`src/rtl/or_window_accum.sv`:
```
// Windowed sticky-OR collector: ORs accepted beats together and emits one word per WINDOW beats or per flush.
// Optional feature macro: OR_ACCUM_PARITY_EN adds out_parity = ^O, registered with O.
module or_window_accum #(
    parameter int  WIDTH  = 4,
    parameter int  WINDOW = 8,
    localparam int CW     = $clog2(WINDOW + 1)
) (
    input  logic             CLK,
    input  logic             ASYNCRESET,
    input  logic [WIDTH-1:0] I,
    input  logic             in_valid,
    output logic             in_ready,
    input  logic             flush,
    output logic [WIDTH-1:0] O,
    output logic [CW-1:0]    out_count,
    output logic             out_partial,
    output logic             out_valid,
    input  logic             out_ready
`ifdef OR_ACCUM_PARITY_EN
    ,
    output logic             out_parity
`endif
);

    typedef enum logic [1:0] {
        ST_EMPTY   = 2'd0,
        ST_FILLING = 2'd1,
        ST_STALLED = 2'd2
    } acc_state_e;

    localparam logic [CW-1:0] CNT_LAST = CW'(WINDOW - 1);
    localparam logic [CW-1:0] CNT_FULL = CW'(WINDOW);

`ifdef OR_ACCUM_PARITY_EN
    function automatic logic parity_f(input logic [WIDTH-1:0] d);
        return ^d;
    endfunction
`endif

    logic [WIDTH-1:0] acc_q, acc_d;
    logic [CW-1:0]    cnt_q, cnt_d;
    logic [WIDTH-1:0] o_q, o_d;
    logic [CW-1:0]    out_count_q, out_count_d;
    logic             out_partial_q, out_partial_d;
    logic             out_valid_q, out_valid_d;
`ifdef OR_ACCUM_PARITY_EN
    logic             out_parity_q, out_parity_d;
`endif

    acc_state_e       state_s;
    logic             accept_s;
    logic [WIDTH-1:0] nacc_s;
    logic [CW-1:0]    ncnt_s;
    logic             slot_free_s;
    logic             full_close_s;
    logic             flush_close_s;

    // State decode from the count and the output slot; STALLED wins when WINDOW==1 overlaps EMPTY.
    always_comb begin
        state_s = ST_EMPTY;
        if (out_valid_q && (cnt_q == CNT_LAST)) begin
            state_s = ST_STALLED;
        end else if (cnt_q != {CW{1'b0}}) begin
            state_s = ST_FILLING;
        end else begin
            state_s = ST_EMPTY;
        end
    end

    assign in_ready = (state_s != ST_STALLED);

    // Next-state: accumulate, close on a full window or on flush, drain the output slot.
    always_comb begin
        accept_s      = in_valid && in_ready;
        nacc_s        = acc_q | (accept_s ? I : {WIDTH{1'b0}});
        ncnt_s        = cnt_q + CW'(accept_s);
        slot_free_s   = !out_valid_q || out_ready;
        full_close_s  = accept_s && (ncnt_s == CNT_FULL);
        flush_close_s = flush && (ncnt_s != {CW{1'b0}}) && slot_free_s && !full_close_s;

        acc_d         = nacc_s;
        cnt_d         = ncnt_s;
        o_d           = o_q;
        out_count_d   = out_count_q;
        out_partial_d = out_partial_q;
        out_valid_d   = out_valid_q && !out_ready;
`ifdef OR_ACCUM_PARITY_EN
        out_parity_d  = out_parity_q;
`endif

        if (full_close_s || flush_close_s) begin
            acc_d         = {WIDTH{1'b0}};
            cnt_d         = {CW{1'b0}};
            o_d           = nacc_s;
            out_count_d   = full_close_s ? CNT_FULL : ncnt_s;
            out_partial_d = !full_close_s;
            out_valid_d   = 1'b1;
`ifdef OR_ACCUM_PARITY_EN
            out_parity_d  = parity_f(nacc_s);
`endif
        end else begin
            acc_d = nacc_s;
            cnt_d = ncnt_s;
        end
    end

    // State and output registers with asynchronous clear.
    always_ff @(posedge CLK or posedge ASYNCRESET) begin
        if (ASYNCRESET) begin
            acc_q         <= {WIDTH{1'b0}};
            cnt_q         <= {CW{1'b0}};
            o_q           <= {WIDTH{1'b0}};
            out_count_q   <= {CW{1'b0}};
            out_partial_q <= 1'b0;
            out_valid_q   <= 1'b0;
`ifdef OR_ACCUM_PARITY_EN
            out_parity_q  <= 1'b0;
`endif
        end else begin
            acc_q         <= acc_d;
            cnt_q         <= cnt_d;
            o_q           <= o_d;
            out_count_q   <= out_count_d;
            out_partial_q <= out_partial_d;
            out_valid_q   <= out_valid_d;
`ifdef OR_ACCUM_PARITY_EN
            out_parity_q  <= out_parity_d;
`endif
        end
    end

    assign O           = o_q;
    assign out_count   = out_count_q;
    assign out_partial = out_partial_q;
    assign out_valid   = out_valid_q;
`ifdef OR_ACCUM_PARITY_EN
    assign out_parity  = out_parity_q;
`endif

endmodule

```
`config.mk`:
```
export PLATFORM = ihp-sg13g2
export DESIGN_NAME = or_window_accum
export DESIGN_NICKNAME = d
export VERILOG_FILES = /design/src/rtl/or_window_accum.sv
export SDC_FILE = /design/constraint.sdc
export NUM_CORES = 1
export LEC_CHECK = 0
export ABC_AREA = 1
export BUFFER_PORTS_ARGS = -buffer_cell sg13g2_buf_2
export CORE_MARGIN = 20
export CORE_UTILIZATION = 31
export DETAILED_ROUTE_END_ITERATION = 10
export PLACE_DENSITY = 0.61
export SLEW_MARGIN = 20
export SYNTH_ARGS = -nofsm -noshare
export SYNTH_HDL_FRONTEND = slang
export SYNTH_SLANG_ARGS = --single-unit
```
`constraint.sdc`:
```
create_clock -name CLK -period 2.46 [get_ports CLK]
set_clock_uncertainty 0.2 [all_clocks]
set_input_delay 0.123 -clock CLK [delete_from_list [all_inputs] [get_ports CLK]]
set_output_delay 0.123 -clock CLK [all_outputs]
set_load 0.01 [all_outputs]
```
After elaboration in Yosys (flattened, before gate mapping)
Cells that the tools add are included.

operators by class
  add/sub/neg operators = 1
  multipliers = 0
  divide/modulo/power cells = 0
  $lt $le $gt $ge = 0
  equal/unequal tests = 3
  shifts and indexed selects = 0
  mux-type cells = 7
  bitwise operators = 1
  reduce and logical (&&, ||, !) cells = 14

operators with widths
  kind                                                             count
  4-bit two-way mux                                                4
  4-bit nonzero test                                               2
  1-bit logical AND                                                7
  4-bit by 1-bit adder with 4-bit output                           1
  4-bit by 3-bit == test with 1-bit output, second input constant  1
  4-bit == test, second input constant                             1
  4-bit bitwise OR                                                 1
  1-bit zero test                                                  3
  1-bit logical OR                                                 2
  1-bit two-way mux                                                2
  2-bit two-way mux                                                1
  2-bit != test, second input constant                             1

word-level totals
  bits in registers = 18
  latch bits = 0
  bits in writable memories = 0
  memory bits (read-only) = 0
  bits of input ports = 9
  output and inout port bits = 11
  logic and storage cells = 32
  memories kept = 0

Depth between registers and ports, before layout
Gate-level depths: netlist of the first run.

  word-level depth = 12
  gate-level depth with buffers = 12
  gate-level depth less buffers = 11

Worst setup path after synthesis of the first run
Ideal clock, no wire load.

  path type = flip-flop to flip-flop
  start = register cnt_q[0]
  end = register o_q[0] (netlist: O[0])
  library setup time = 0.118 ns
  arrival = 0.946 ns
  required time = 2.142 ns
  setup slack = 1.196 ns
  cell stages (with the launch flop) = 11
  buffers on the path = 1
  clock period less this slack = 1.264 ns
  cells stage by stage = dfrbpq_1 -> nand2_2 -> inv_2 -> nand4_1 -> xnor2_1 -> nand3_1 -> nand2_2 -> nand2_2 -> buf_8 -> nand2_2 -> nand2_2

on the way
  cells in the longest elaborated chain, start to end = 11
  elaborated cells on any way between the ends = 18
  classes of those cells = 1 x add/sub; 3 x eq/ne; 3 x mux; 1 x bitwise; 10 x reduce/logical

RTL lines
  item                                                                            RTL line  text
  start, declared                                                                 41        logic [CW-1:0] cnt_q, cnt_d;
  start signal, assigned                                                          111       cnt_q <= {CW{1'b0}};
  start signal, assigned                                                          121       cnt_q <= cnt_d;
  4-bit nonzero test or 4-bit by 3-bit == test with 1-bit output (tied branches)  63, 61
  1-bit two-way mux or 1-bit logical AND (tied branches)                          63, 61
  2-bit two-way mux                                                               61        if (out_valid_q && (cnt_q == CNT_LAST)) begin
  2-bit != test                                                                   70        assign in_ready = (state_s != ST_STALLED);
  1-bit logical AND                                                               74        accept_s = in_valid && in_ready;
  4-bit by 1-bit adder with 4-bit output                                          76        ncnt_s = cnt_q + CW'(accept_s);
  4-bit == test or 4-bit nonzero test (tied branches)                             78, 79
  1-bit logical AND (on tied branches)                                            78, 79
  1-bit zero test or 1-bit logical AND (tied branches)                            79        flush_close_s = flush && (ncnt_s != {CW{1'b0}}) && slot_free_s && !full_close_s;
  1-bit logical AND                                                               79
  1-bit logical OR                                                                91        if (full_close_s || flush_close_s) begin
  end signal, assigned                                                            112       o_q <= {WIDTH{1'b0}};
  end, declared                                                                   42        logic [WIDTH-1:0] o_q, o_d;

Several ways; a longest one is shown, not always the timed one.
A chain may end at the register's enable or synchronous reset.

Worst setup path after layout of the first run
  start = register cnt_q[0]
  end = register acc_q[1]

on the way
  cells in the longest elaborated chain, start to end = 12
  elaborated cells on any way between the ends = 19
  classes of those cells = 1 x add/sub; 3 x eq/ne; 4 x mux; 1 x bitwise; 10 x reduce/logical

RTL lines
  item                                                                            RTL line  text
  4-bit nonzero test or 4-bit by 3-bit == test with 1-bit output (tied branches)  63, 61
  1-bit two-way mux or 1-bit logical AND (tied branches)                          63, 61
  2-bit two-way mux                                                               61
  2-bit != test                                                                   70
  1-bit logical AND                                                               74
  4-bit by 1-bit adder with 4-bit output                                          76
  4-bit == test or 4-bit nonzero test (tied branches)                             78, 79
  1-bit logical AND (on tied branches)                                            78, 79
  1-bit zero test or 1-bit logical AND (tied branches)                            79
  1-bit logical AND                                                               79
  1-bit logical OR                                                                91
  4-bit two-way mux *                                                             91
  named net acc_d[1]                                                              40        logic [WIDTH-1:0] acc_q, acc_d;
  end signal, assigned                                                            110       acc_q <= {WIDTH{1'b0}};
  end, declared                                                                   40

Mark *: on every way through the listed nets, which the timed path passes. The rest lies on a longest branch.

==> metrics.cfg, run 1 <==
[outcome]
outcome=finished, final reports clean

[worst_hold_path]
hold_class=input pin to register

[power_and_ir_drop]
ir_worst_vdd_mv=2.58
leakage_nw=190
power.density_nw_per_um2=508
total_power_w=0.000978

[yosys]
yosysWarnings=1
yosys-top-cells-count=dfrbpq_1 (18), nand3_1 (13), nand2_2 (12)
seq_area_frac_synth=0.561
postSynthAreaPerCell_sq_um=16.2
synth_area_leader_cell=dfrbpq_1
synth_area_sq_um=1570
synth_ff_type=dfrbpq_1
synth_most_common_cell=dfrbpq_1
synth.top_cell.area_share=0.561
yosysUniqueCellTypes=19
synth_seq_cells=18
syn_inst=97
syn_nets=106
synthTopCellsByArea=dfrbpq_1 (56%), nand2_2 (8.3%), nand3_1 (7.5%)

[global_routing]
grt_pass1_wl_mm=4.75
grt_pass1_vias=746
grt-ovfl-total=0
track_usage=0.0368
antenna_found_initial=0
grt_max_degree=9

[sta]
setup_viol=0
min_period_ns=1.58
finalHoldViolations=0
fin_setup_tns_ns=0
drv_fanout=0
min_period_over_period=0.644
worst_pin_slew_ns=0.248
timing.fmax_mhz=631
slew_headroom=0.901
finalMaxSlewViolations=0
rsz0062_at_grt=false

[cells_and_area]
regArea_sq_um=882
final_area_sq_um=1930
antennaDiodeCount=0
final_nets=141
area_growth_pct=22.4
fill_cells=319
drive_gt1_frac=0.303
multiInputGateArea_sq_um=561

[setup_path]
slowest_delay_ns=0.23
crit_required_ns=2.31
crit_fanout=8
path_common_cell=nand2_2
path_buf_inv=2
worstSetupStartpointType=register
cp_slowest_cell=dfrbpq_1
crit_chain=nand2_2 -> inv_2 -> nand3_1 -> xor2_1 -> nand3_1 -> nand2_2 -> nand2_2 -> buf_1 -> nor2_1
criticalPathCategory=register to register
endpoint_kind=register
critPathTopFamily=simple AND/OR/NAND/NOR gates
arrival_ns=1.43

[placement]
dpl.hpwl_mm=2.29
gpl.final_weighted_congestion=0.493
io_buffers=19
dpl_cell_area_sq_um=1740

[cts]
cts_resized=0
cts_root_buf=buf_4
post-cts-setup-buffers=0
cts_tree=built
cts_buffer_depth=2
path_clk_slew_ns=0.04
htree_levels=2
clock-sinks=18
numCtsBuffers=5
clk_latency_ns=0.19
holdBufCountCts=6

[route]
routed_wl_mm=2.99
via_count=693
drtAntennaViolNets=0
viasPerCell=5.25
detail_route.wl_per_cell_microns=22.6
drt_iter0_markers=46
route.detailed.drc=0
dr.pass1.iters=4

[die]
tap_cells=0
io_pins=20
dieArea_sq_um=12400
placementRows=18
die_h_microns=111
chipWidth_microns=111
core_sq_um=4830
start_util=0.325

[flow_run]
cap_violations=0

-- where the power goes --
part | total [W] | switching (W) | internal, W
clock | 0.000146 | 0.0000685 | 0.0000770
combinational | 0.000248 | 0.000139 | 0.000109
sequential | 0.000584 | 0.0000402 | 0.000544
-- area by class of cell --
class | count | share of cell area
Sequential cell | 18 | 0.458
Timing Repair Buffer | 30 | 0.159
Multi-Input combinational cell | 62 | 0.291
Clock inverter | 2 | 0.00566
Clock buffer | 5 | 0.0377
Inverter | 15 | 0.0481
-- flip-flops by register name, summed over array words and instances, names as in the netlist --
signal       count
O                4
acc_q            4
cnt_q            4
out_count        4
out_partial      1
out_valid        1
-- cell usage in the layout, fill, tap and decap left out, drive strengths merged, types with 2 or more instances in the layout --
cell type and count:
nand2 23, dlygate4sd3 6, nor2 9, inv 17
nand2b 2, dfrbpq 18, buf 29, a21oi 7
nand3 13, nor2b 2
-- worst min-delay path, stage by stage --
cell and delay (ns):
buf_2 0.06, a21oi_1 0.11, nor2_1 0.06
-- through the flow --
stage          hold slack [ns]  instances   util  worst slack (ns)
3_3_place_gp            0.0889        119  0.361             0.953
4_1_cts                0.00683        132  0.398             0.871
2_1_floorplan           0.0742         97      -              1.20
6_report               0.00310        132  0.398             0.875
3_5_place_dp            0.0908        119  0.361             0.888
5_1_grt                 0.0318        132  0.398             0.713
-- kinds of logic after synthesis --
kind of cell    count (synthesis)  share of synthesized area
compound gates                  7                     0.0404
xor+xnor                        2                     0.0185
buf+inv                        17                     0.0830
flops                          18                      0.561
simple gates                   53                      0.298
-- worst paths after layout --
path / startpoint / endpoint / slack, ns / depth (start not counted)
worst max register to register: cnt_q[0] / acc_q[1] / 0.88 / 9
worst min-delay path: I[3] / acc_q[3] / 0.003 / 3
max in group asynchronous: ASYNCRESET / acc_q[3] / 1.39 / 4
min in group asynchronous: ASYNCRESET / O[2] / 0.36 / 3
worst max-delay path: cnt_q[0] / acc_q[1] / 0.88 / 9
worst min register to register: out_partial / out_partial / 0.10 / 2
-- routing by layer --
layer	track usage	wire (microns)	vias to the layer above
Metal5	0	0	-
Metal4	0	49	0
Metal3	0.0540	1310	8
Metal2	0.0991	1630	296
Metal1	-	-	389
Note: power is estimated with default switching activity, not from simulation.
==> inputs of run 2 (changes only) <==
--- a/config.mk
+++ b/config.mk
@@ -5,12 +5,12 @@
 export SDC_FILE = /design/constraint.sdc
 export NUM_CORES = 1
 export LEC_CHECK = 0
-export ABC_AREA = 1
+export ABC_AREA = 0
 export BUFFER_PORTS_ARGS = -buffer_cell sg13g2_buf_2
 export CORE_MARGIN = 20
 export CORE_UTILIZATION = 31
 export DETAILED_ROUTE_END_ITERATION = 10
-export PLACE_DENSITY = 0.61
+export PLACE_DENSITY = 0.63
 export SLEW_MARGIN = 20
 export SYNTH_ARGS = -nofsm -noshare
 export SYNTH_HDL_FRONTEND = slang
==> constraint.sdc (replaced) <==
create_clock -name CLK -period 1.4 [get_ports CLK]
set_clock_uncertainty 0.2 [all_clocks]
set_input_delay 0.07 -clock CLK [delete_from_list [all_inputs] [get_ports CLK]]
set_output_delay 0.07 -clock CLK [all_outputs]
set_load 0.01 [all_outputs]
==> run 2 against run 1 <==
  * Critical path depth fell by 4
  * Combinational power rose by 63%
  * Clock-buffer cell count unchanged
  * Worst hold slack improved by 0.026 ns
  * Synthesized cell count shrank 15%
  * Flip-flop and latch count unchanged
  * Final cell count down 9.8%
  * Sequential power increased by 75%
  * Critical endpoint is now O[0]
  * Largest cell class unchanged
==> metrics.cfg, run 2 <==
[route]
viasPerCell=5.42  ; +3.2%
routed_wl_mm=2.71  ; -9.3%
metal3_length_mm=1.23  ; -5.5%
detail_route.wl_per_cell_microns=22.8  ; +0.63%
dr.pass1.iters=4  ; unchanged
route.detailed.drc=0  ; unchanged
via_count=645  ; -6.9%
drtAntennaViolNets=0  ; unchanged
dr_wl_metal4_microns=62  ; +27%
drt_iter0_markers=45  ; -2.2%
wl_metal2_mm=1.41  ; -13%

[placement]
dpl_cell_area_sq_um=1750  ; +0.62%
io_buffers=19  ; unchanged
dp_cells=107  ; -10%
gpl.final_weighted_congestion=0.482  ; -2.4%
pre_cts_ws_ns=0.0332  ; -0.854 ns
dpl.hpwl_mm=2.10  ; -8.4%

[setup_path]
arrival_ns=1.18  ; -0.25 ns
worstSetupStartpointType=register
criticalPathCategory=register to register
crit_fanout=7  ; -1
crit_required_ns=1.26  ; -1.05 ns
endpoint_kind=register

[global_routing]
grt-ovfl-total=0  ; unchanged
track_usage=0.0344  ; -0.00236
grt_pass1_wl_mm=4.36  ; -8.3%
antenna_found_initial=0  ; unchanged
grt_max_degree=9  ; unchanged
grt_pass1_vias=703  ; -5.8%

[sta]
slew_headroom=0.908  ; +0.00686
timing.fmax_mhz=762  ; +21%
drv_fanout=0  ; unchanged
min_period_over_period=0.938  ; +0.294
finalHoldViolations=0  ; unchanged
worst_pin_slew_ns=0.231  ; -0.0172 ns
fin_setup_tns_ns=0  ; unchanged
rsz0062_at_grt=false
setup_viol=0  ; unchanged
finalMaxSlewViolations=0  ; unchanged
min_period_ns=1.31  ; -0.271 ns
fin_ws_ns=0.0868  ; -0.789 ns

[die]
die_h_microns=111  ; -0.41%
placementRows=18  ; unchanged
tap_cells=0  ; unchanged
core_sq_um=4800  ; -0.68%
io_pins=20  ; unchanged
dieArea_sq_um=12300  ; -0.82%
chipWidth_microns=111  ; -0.41%
start_util=0.324  ; -0.00194

[yosys]
syn_nets=91  ; -14%
yosysWarnings=1  ; unchanged
synth_area_sq_um=1550  ; -1.3%
synth.top_cell.area_share=0.568  ; +0.00722
synthTopCellsByArea=dfrbpq_1 (57%), and2_1 (8.2%), mux2_1 (7.0%)
postSynthAreaPerCell_sq_um=18.9  ; +17%
syn_inst=82  ; -15%
yosysUniqueCellTypes=23  ; +4
synth_most_common_cell=dfrbpq_1
seq_area_frac_synth=0.568  ; +0.00722
yosys-top-cells-count=dfrbpq_1 (18), and2_1 (14), inv_1 (6), mux2_1 (6), nor2_1 (6)
synth_area_leader_cell=dfrbpq_1
synth_ff_type=dfrbpq_1
synth_seq_cells=18  ; unchanged

[cts]
clk_latency_ns=0.18  ; about the same
path_clk_slew_ns=0.04  ; about the same
cts_resized=0  ; unchanged
cts_root_buf=buf_4
cts_buffer_depth=2  ; unchanged
htree_levels=2  ; unchanged
numCtsBuffers=5  ; unchanged
cts_tree=built
clock-sinks=18  ; unchanged

[cells_and_area]
area_growth_pct=23.5
final_common_cell=buf_2
final_cell_mix=buf_2 (20), dfrbpq_1 (18), and2_1 (14), inv_1 (8), buf_1 (7)
drive_gt1_frac=0.244  ; -0.0593
fill_cells=305  ; -4.4%
antennaDiodeCount=0  ; unchanged
final_nets=128  ; -9.2%
final_area_sq_um=1920  ; -0.38%
instances_no_fill=119  ; -9.8%

[outcome]
outcome=finished, final reports clean

[flow_run]
cap_violations=0  ; unchanged

[power_and_ir_drop]
ir_worst_vdd_mv=3.16  ; +23%
leakage_nw=190  ; -0.23%
power.density_nw_per_um2=870  ; +71%

[worst_hold_path]
hold_class=input pin to register

-- run 2: power breakdown --
group          total, W  switching, W  internal (W)
Clock          0.000248      0.000113      0.000135
Combinational  0.000405      0.000184      0.000221
Sequential      0.00102     0.0000678      0.000948
Total           0.00167      0.000365       0.00130
-- run 2: cell families (layout without fill, tap and decap cells) --
family,after synthesis,after routing,synth area share
and+or+nand+nor,38,38,0.234
DFF,18,18,0.568
AOI/OAI and AO/OA,12,12,0.0876
buffers and inverters,8,45,0.0409
muxes,6,6,0.0701
-- run 2: per-stage QoR --
step	total power, W	utilization	hold slack [ns]
after floorplan	0.00126	-	0.0120
after global placement	0.00142	0.365	0.0801
after detailed placement	0.00143	0.365	0.0847
after CTS	0.00169	0.399	0.0232
after global routing	0.00177	0.399	0.0214
final	0.00167	0.399	0.0289
-- run 2: critical path: stages, from the launching register on --
cell,delay [ns]
dfrbpq_1,0.25
and4_1,0.22
nor2_2,0.06
nor4_2,0.13
buf_2,0.15
mux2_1,0.18
-- run 2: layout make-up --
class / count / area (sq um) / area share
clock inverter: 2 / 10.9 / 0.00568
clock buffer: 5 / 72.6 / 0.0378
timing repair buffer: 32 / 312 / 0.163
inverter: 6 / 32.7 / 0.0170
sequential: 18 / 882 / 0.460
multi-input combinational: 56 / 608 / 0.317
-- run 2: path summary, 6_finish.rpt --
| check | from | to | slack [ns] | cells past startpoint |
|---|---|---|---|---|
| setup / recovery | cnt_q[0] | O[0] | 0.09 | 5 |
| hold / removal | I[1] | acc_q[1] | 0.03 | 4 |
| setup reg to reg | cnt_q[0] | O[0] | 0.09 | 5 |
| hold reg to reg | out_partial | out_partial | 0.09 | 2 |
| max in group asynchronous | ASYNCRESET | out_count[2] | 0.40 | 4 |
| min in group asynchronous | ASYNCRESET | out_count[0] | 0.31 | 3 |
-- run 2: per-layer routing --
layer	vias to the layer above	share of wire	track usage
Metal2	263	0.52	0.0838
Metal1	369	-	-
Metal3	13	0.46	0.0572
Metal5	-	0	0
Metal4	0	0.023	0
-- run 2: what timing repair did --
item,CTS,global route
setup buffers,1,0
hold buffers,4,0
hold endpoints to repair,7,0
setup endpoints to repair,1,0
